===== config.mk =====
export PLATFORM = ihp-sg13g2
export DESIGN_NAME = gowin_sdp_ram_pipe
export DESIGN_NICKNAME = d
export VERILOG_FILES = /design/src/rtl/gowin_dsp_pkg.sv /design/src/rtl/gowin_sdp_core.sv /design/src/rtl/gowin_sdp_ram_pipe.sv
export SDC_FILE = /design/constraint.sdc
export NUM_CORES = 2
export LEC_CHECK = 0
export BUFFER_PORTS_ARGS = -buffer_cell sg13g2_buf_2
export CAP_MARGIN = 10
export CORE_MARGIN = 17
export CORE_UTILIZATION = 63
export CTS_BUF_LIST = sg13g2_buf_8
export DETAILED_ROUTE_END_ITERATION = 8
export PLACE_DENSITY_LB_ADDON = 0.2
export SETUP_SLACK_MARGIN = 0.5
export SYNTH_ARGS = -nofsm -noshare
export SYNTH_HDL_FRONTEND = slang
export SYNTH_MEMORY_MAX_BITS = 65536
export SYNTH_SLANG_ARGS = --single-unit

===== constraint.sdc =====
create_clock -name clk -period 1.9 [get_ports clk]
set_input_delay 0.095 -clock clk [delete_from_list [all_inputs] [get_ports clk]]
set_output_delay 0.095 -clock clk [all_outputs]
set_load 0.01 [all_outputs]

===== src/rtl/gowin_dsp_pkg.sv =====
// Shared constants and helpers for the Gowin DSP storage blocks.
package gowin_dsp_pkg;

    localparam int READ_MODE_BYPASS = 0;
    localparam int READ_MODE_PIPE   = 1;

    function automatic int nbytes(input int data_w, input int byte_w);
        return data_w / byte_w;
    endfunction

endpackage


===== src/rtl/gowin_sdp_core.sv =====
// Simple dual-port array with byte-enable writes and a registered stage-1 read
// whose read-during-write result is fixed up by a registered bypass mux.
module gowin_sdp_core
    import gowin_dsp_pkg::*;
#(
    parameter int DATA_W  = 18,
    parameter int ADDR_W  = 8,
    parameter int BYTE_W  = 9,
    parameter int RDW_NEW = 0,
    localparam int NBYTES = nbytes(DATA_W, BYTE_W)
) (
    input  logic              clk,
    input  logic              resetn,
    input  logic              we_i,
    input  logic [ADDR_W-1:0] wa_i,
    input  logic [NBYTES-1:0] wbe_i,
    input  logic [DATA_W-1:0] din_i,
    input  logic              re_i,
    input  logic [ADDR_W-1:0] ra_i,
    output logic [DATA_W-1:0] rd_o
);

    logic [DATA_W-1:0] mem_q [2**ADDR_W];
    logic [DATA_W-1:0] arr_q;
    logic              col_q;
    logic              col_d;
    logic [NBYTES-1:0] byp_be_q;
    logic [DATA_W-1:0] byp_din_q;

    assign col_d = (RDW_NEW != 0) && we_i && (wa_i == ra_i);

    // NOTE: the array has no reset so it maps onto BSRAM; contents are undefined until written.
    always_ff @(posedge clk) begin
        if (we_i) begin
            for (int i = 0; i < NBYTES; i++) begin
                if (wbe_i[i]) mem_q[wa_i][i*BYTE_W +: BYTE_W] <= din_i[i*BYTE_W +: BYTE_W];
            end
        end
    end

    // NOTE: non-blocking assignments make a same-edge read of mem_q see the pre-write word;
    // the new-data variant is rebuilt from registered write data instead of touching the array path.
    always_ff @(posedge clk or negedge resetn) begin
        if (!resetn) begin
            arr_q     <= '0;
            col_q     <= 1'b0;
            byp_be_q  <= '0;
            byp_din_q <= '0;
        end else if (re_i) begin
            arr_q     <= mem_q[ra_i];
            col_q     <= col_d;
            byp_be_q  <= wbe_i;
            byp_din_q <= din_i;
        end
    end

    always_comb begin
        rd_o = arr_q;
        if (col_q) begin
            for (int i = 0; i < NBYTES; i++) begin
                if (byp_be_q[i]) rd_o[i*BYTE_W +: BYTE_W] = byp_din_q[i*BYTE_W +: BYTE_W];
            end
        end
    end

endmodule


===== src/rtl/gowin_sdp_ram_pipe.sv =====
// Parametrised simple dual-port BSRAM with optional output register and read-valid flag.
module gowin_sdp_ram_pipe
    import gowin_dsp_pkg::*;
#(
    parameter int DATA_W    = 18,
    parameter int ADDR_W    = 8,
    parameter int BYTE_W    = 9,
    parameter int READ_MODE = READ_MODE_BYPASS,
    parameter int RDW_NEW   = 0,
    localparam int NBYTES   = nbytes(DATA_W, BYTE_W)
) (
    input  logic              clk,
    input  logic              resetn,
    input  logic              we,
    input  logic [ADDR_W-1:0] wa,
    input  logic [NBYTES-1:0] wbe,
    input  logic [DATA_W-1:0] din,
    input  logic              re,
    input  logic [ADDR_W-1:0] ra,
    input  logic              oce,
    output logic [DATA_W-1:0] dout,
    output logic              dout_valid
);

    if (DATA_W % BYTE_W != 0) begin : g_bad_width
        $error("gowin_sdp_ram_pipe: DATA_W (%0d) must be a multiple of BYTE_W (%0d)", DATA_W, BYTE_W);
    end
    if (READ_MODE > READ_MODE_PIPE) begin : g_bad_mode
        $error("gowin_sdp_ram_pipe: READ_MODE (%0d) must be 0 or 1", READ_MODE);
    end

    logic [DATA_W-1:0] rd1;
    logic              v1_q;

    gowin_sdp_core #(
        .DATA_W  (DATA_W),
        .ADDR_W  (ADDR_W),
        .BYTE_W  (BYTE_W),
        .RDW_NEW (RDW_NEW)
    ) u_core (
        .clk    (clk),
        .resetn (resetn),
        .we_i   (we),
        .wa_i   (wa),
        .wbe_i  (wbe),
        .din_i  (din),
        .re_i   (re),
        .ra_i   (ra),
        .rd_o   (rd1)
    );

    always_ff @(posedge clk or negedge resetn) begin
        if (!resetn) v1_q <= 1'b0;
        else         v1_q <= re;
    end

    if (READ_MODE == READ_MODE_PIPE) begin : g_pipe
        logic [DATA_W-1:0] dout_q;
        logic              dout_valid_q;

        // oce=0 freezes the output stage; stage 1 keeps moving, so callers stall re with it.
        always_ff @(posedge clk or negedge resetn) begin
            if (!resetn) begin
                dout_q       <= '0;
                dout_valid_q <= 1'b0;
            end else if (oce) begin
                dout_q       <= rd1;
                dout_valid_q <= v1_q;
            end
        end

        assign dout       = dout_q;
        assign dout_valid = dout_valid_q;
    end else begin : g_bypass
        logic unused_oce;
        assign unused_oce = oce;
        assign dout       = rd1;
        assign dout_valid = v1_q;
    end

endmodule

==> results.cfg <==
[timing]
fin_crit_ps = 1790
fmax_ghz = 0.5586
timing.final.crit_share_pct = 94.22
worst_pin_slew_ps = 715.9
drv_fanout = 7
fin_tns_setup_ps = 0
slew_viol_final = 0
max-slew-margin-rel_pct = 71.45
clock_skew_ps = 36.50
setup_violations = 0
finalHoldViolations = 0
rsz0062_at_grt = true

[route]
drc = 0
routed_wl_um = 923300
num_vias = 139400
ant_nets = 0
wl_metal2_um = 450700
avgViaCountPerCell = 6.475
drt_iter0_markers = 10300
dr_wl_metal3_um = 406500
wl_per_cell_um = 42.89
dr.pass1.iters = 5
routed-wl-metal4_um = 58200

[hold_path]
hp-class = primary input to register

[grt]
use_metal2_pct = 38.79
grt_use_metal3_pct = 26.85
globalRouteOverflowTotal = 0
grt_pass1_wl_um = 1285000
grt-busiest-layer = Metal2
grt.total_usage_pct = 16.68
grt_max_degree = 17
antenna_found_initial = 35
grt_pass1_vias = 143400
metal4_usage_pct = 1.813

[clocking]
cts_root_buf = buf_8
cts_tree = done
htree_levels = 7
cts_buffers = 776
ctsLongestPathBuffers = 5
clk_latency_ps = 690
clock-sinks = 4627
clkSlewWorstSetupHoldPaths_ps = 40

[yosys]
synthCells = 14500
syn_area_um2 = 398700
synth_area_leader_cell = dfrbpq_1
yosysWarningCount = 1
avgSynthCellArea_um2 = 27.50
netlist.area_leader.share_pct = 56.85
seq_area_frac_synth_pct = 56.85
synth_seq_cells = 4627
yosysUniqueCellTypes = 37
ys.flop_type = dfrbpq_1
synthTopCellsByArea = dfrbpq_1 (57%), mux2_1 (22%), mux4_1 (11%), buf_4 (1.6%), buf_8 (1.5%)

[floorplanning]
taps = 0
fp.dieArea_um2 = 688100
num_io_pins = 60
row_count = 209
initial_core_util_pct = 63.49
die_h_um = 829.5
coreArea_um2 = 628000
die_x_um = 829.5

[run_status]
violations = max-fanout violations
status = finished with violations

[pwr]
ir_drop_mv = 19.73
p_leak_nw = 13390
power_density_nw_per_um2 = 441.7
total_power_mw = 207.1

[placement]
dpl.hpwl_um = 712100
io_buffers = 58
globalplace.congestion = 0.5490

[setup_path]
crit_chain = buf_2 -> buf_8 -> buf_16 -> buf_8 -> buf_8 -> buf_2 -> mux4_1 -> mux2_2 -> o21ai_1 -> buf_8 -> o21ai_1 -> o21ai_1 -> nand4_1
start_kind = primary input
cp_max_fo = 8
crit_top_cell = buf_8
crit_path_top_delay_cell = o21ai_1
worst_ep_required_time_ps = 2430
path_delay_family = buffers and inverters
path_buf_inv = 7
cp_slowest_stage_delay_ps = 430
crit_arrival_ps = 2320
crit_path_end_kind = register
crit_type = primary input to register

[cells_and_area]
final_util_pct = 74.65
area_growth_pct = 17.57
fin_nets = 21490
drive_above_1_share_pct = 12.17

[job]
cap_viol_max_count = 0
metrics by stage:
stage | cell area (um2) | hold slack, ps | instances | worst slack, ps
3_3_place_gp | 447500 | 306.0 | 20600 | -885.3
4_1_cts | 468300 | 0.01921 | 21500 | 169.5
5_1_grt | 468700 | 15.40 | 21510 | 113.4
2_1_floorplan | 432100 | 127.2 | 19100 | 519.9
3_5_place_dp | 447600 | 307.1 | 20600 | -906.1
6_report | 468800 | 169.8 | 21530 | 109.8
flip-flops by register name, indices dropped and copies added, names as in the netlist:
register / cells
dout_valid: 1
u_core.arr_q: 18
u_core.mem_q: 4608
repair_timing:
action | CTS | global route
pin swaps | 43 | 24
endpoints found under the setup margin | 22 | 608
hold buffers | 42 | 5
setup buffers | 13 | 9
gates resized for setup | 43 | 67
endpoints found under the hold margin | 1821 | 4
layer usage:
metal,up-vias,part of all wire (%)
Metal3,4834,44
Metal1,67260,-
Metal2,66990,49
Metal4,296,6.3
Metal5,-,0.86
layout by cell type, fill, tap and decap left out, types with 32 or more instances in the layout:
master	count
or2_1	50
buf_8	1369
buf_1	1556
buf_2	718
dlygate4sd3_1	46
nand2_1	357
a21oi_1	99
a22oi_1	146
nand3_1	112
nand2b_1	290
mux2_1	4756
buf_16	46
nor2_2	32
tiehi	4608
a221oi_1	106
nand4_1	32
dfrbpq_1	4593
nor3_1	35
dfrbpq_2	34
and2_1	45
o21ai_1	357
buf_4	358
nor2_1	478
mux4_1	1141
Yosys cell counts, drive strengths merged, types with 20 or more instances:
| cell | count |
|---|---|
| mux2 | 4759 |
| dfrbpq | 4627 |
| buf | 1688 |
| mux4 | 1141 |
| nor2 | 510 |
| nand2 | 372 |
| o21ai | 357 |
| nand2b | 295 |
| a22oi | 146 |
| nand3 | 112 |
| a21oi | 110 |
| a221oi | 106 |
| or2 | 51 |
| and2 | 46 |
| nor3 | 42 |
| nand4 | 32 |
| a21o | 25 |
| nor2b | 20 |
worst min-delay path, stage by stage:
cell	delay, ps
dlygate4sd3_1	360
buf_2	180
mux2_1	150
worst paths after layout:
path / start / end / slack [ps] / cells after the start
max: ra[1] / u_core.arr_q[4] / 110 / 13
min: din[5] / u_core.mem_q[35][5] / 170 / 3
max reg2reg: u_core.mem_q[223][11] / u_core.arr_q[11] / 130 / 9
min reg2reg: u_core.mem_q[110][1] / u_core.mem_q[110][1] / 310 / 1
max in group asynchronous: resetn / u_core.arr_q[15] / 1150 / 3
min in group asynchronous: resetn / u_core.arr_q[13] / 310 / 2
report_power, final:
| group | switching [mW] | internal (mW) |
|---|---|---|
| registers | 1.01 | 135 |
| logic | 6.49 | 6.14 |
| clock network | 25.6 | 32.5 |
| total | 33.1 | 174 |
cell families after synthesis:
group / count (synthesis) / share of synthesized area [%]
AOI/OAI and AO/OA: 744 / 1.925
buffers and inverters: 1706 / 5.527
DFF: 4627 / 56.85
muxes: 5900 / 32.56
other: 1 / 0.001820
and+or+nand+nor: 1519 / 3.132
cell type report:
type	count	area, um2
clock buffers	837	19740
clock inverters	2	16.33
flip-flops and latches	4627	226700
tie cells	4608	33440
diodes	14	76.20
multi-input cells	8163	150200
repair buffers	3257	38400
fillers	23640	159200
inverters	18	117.9
(Power assumes the default switching activity.)
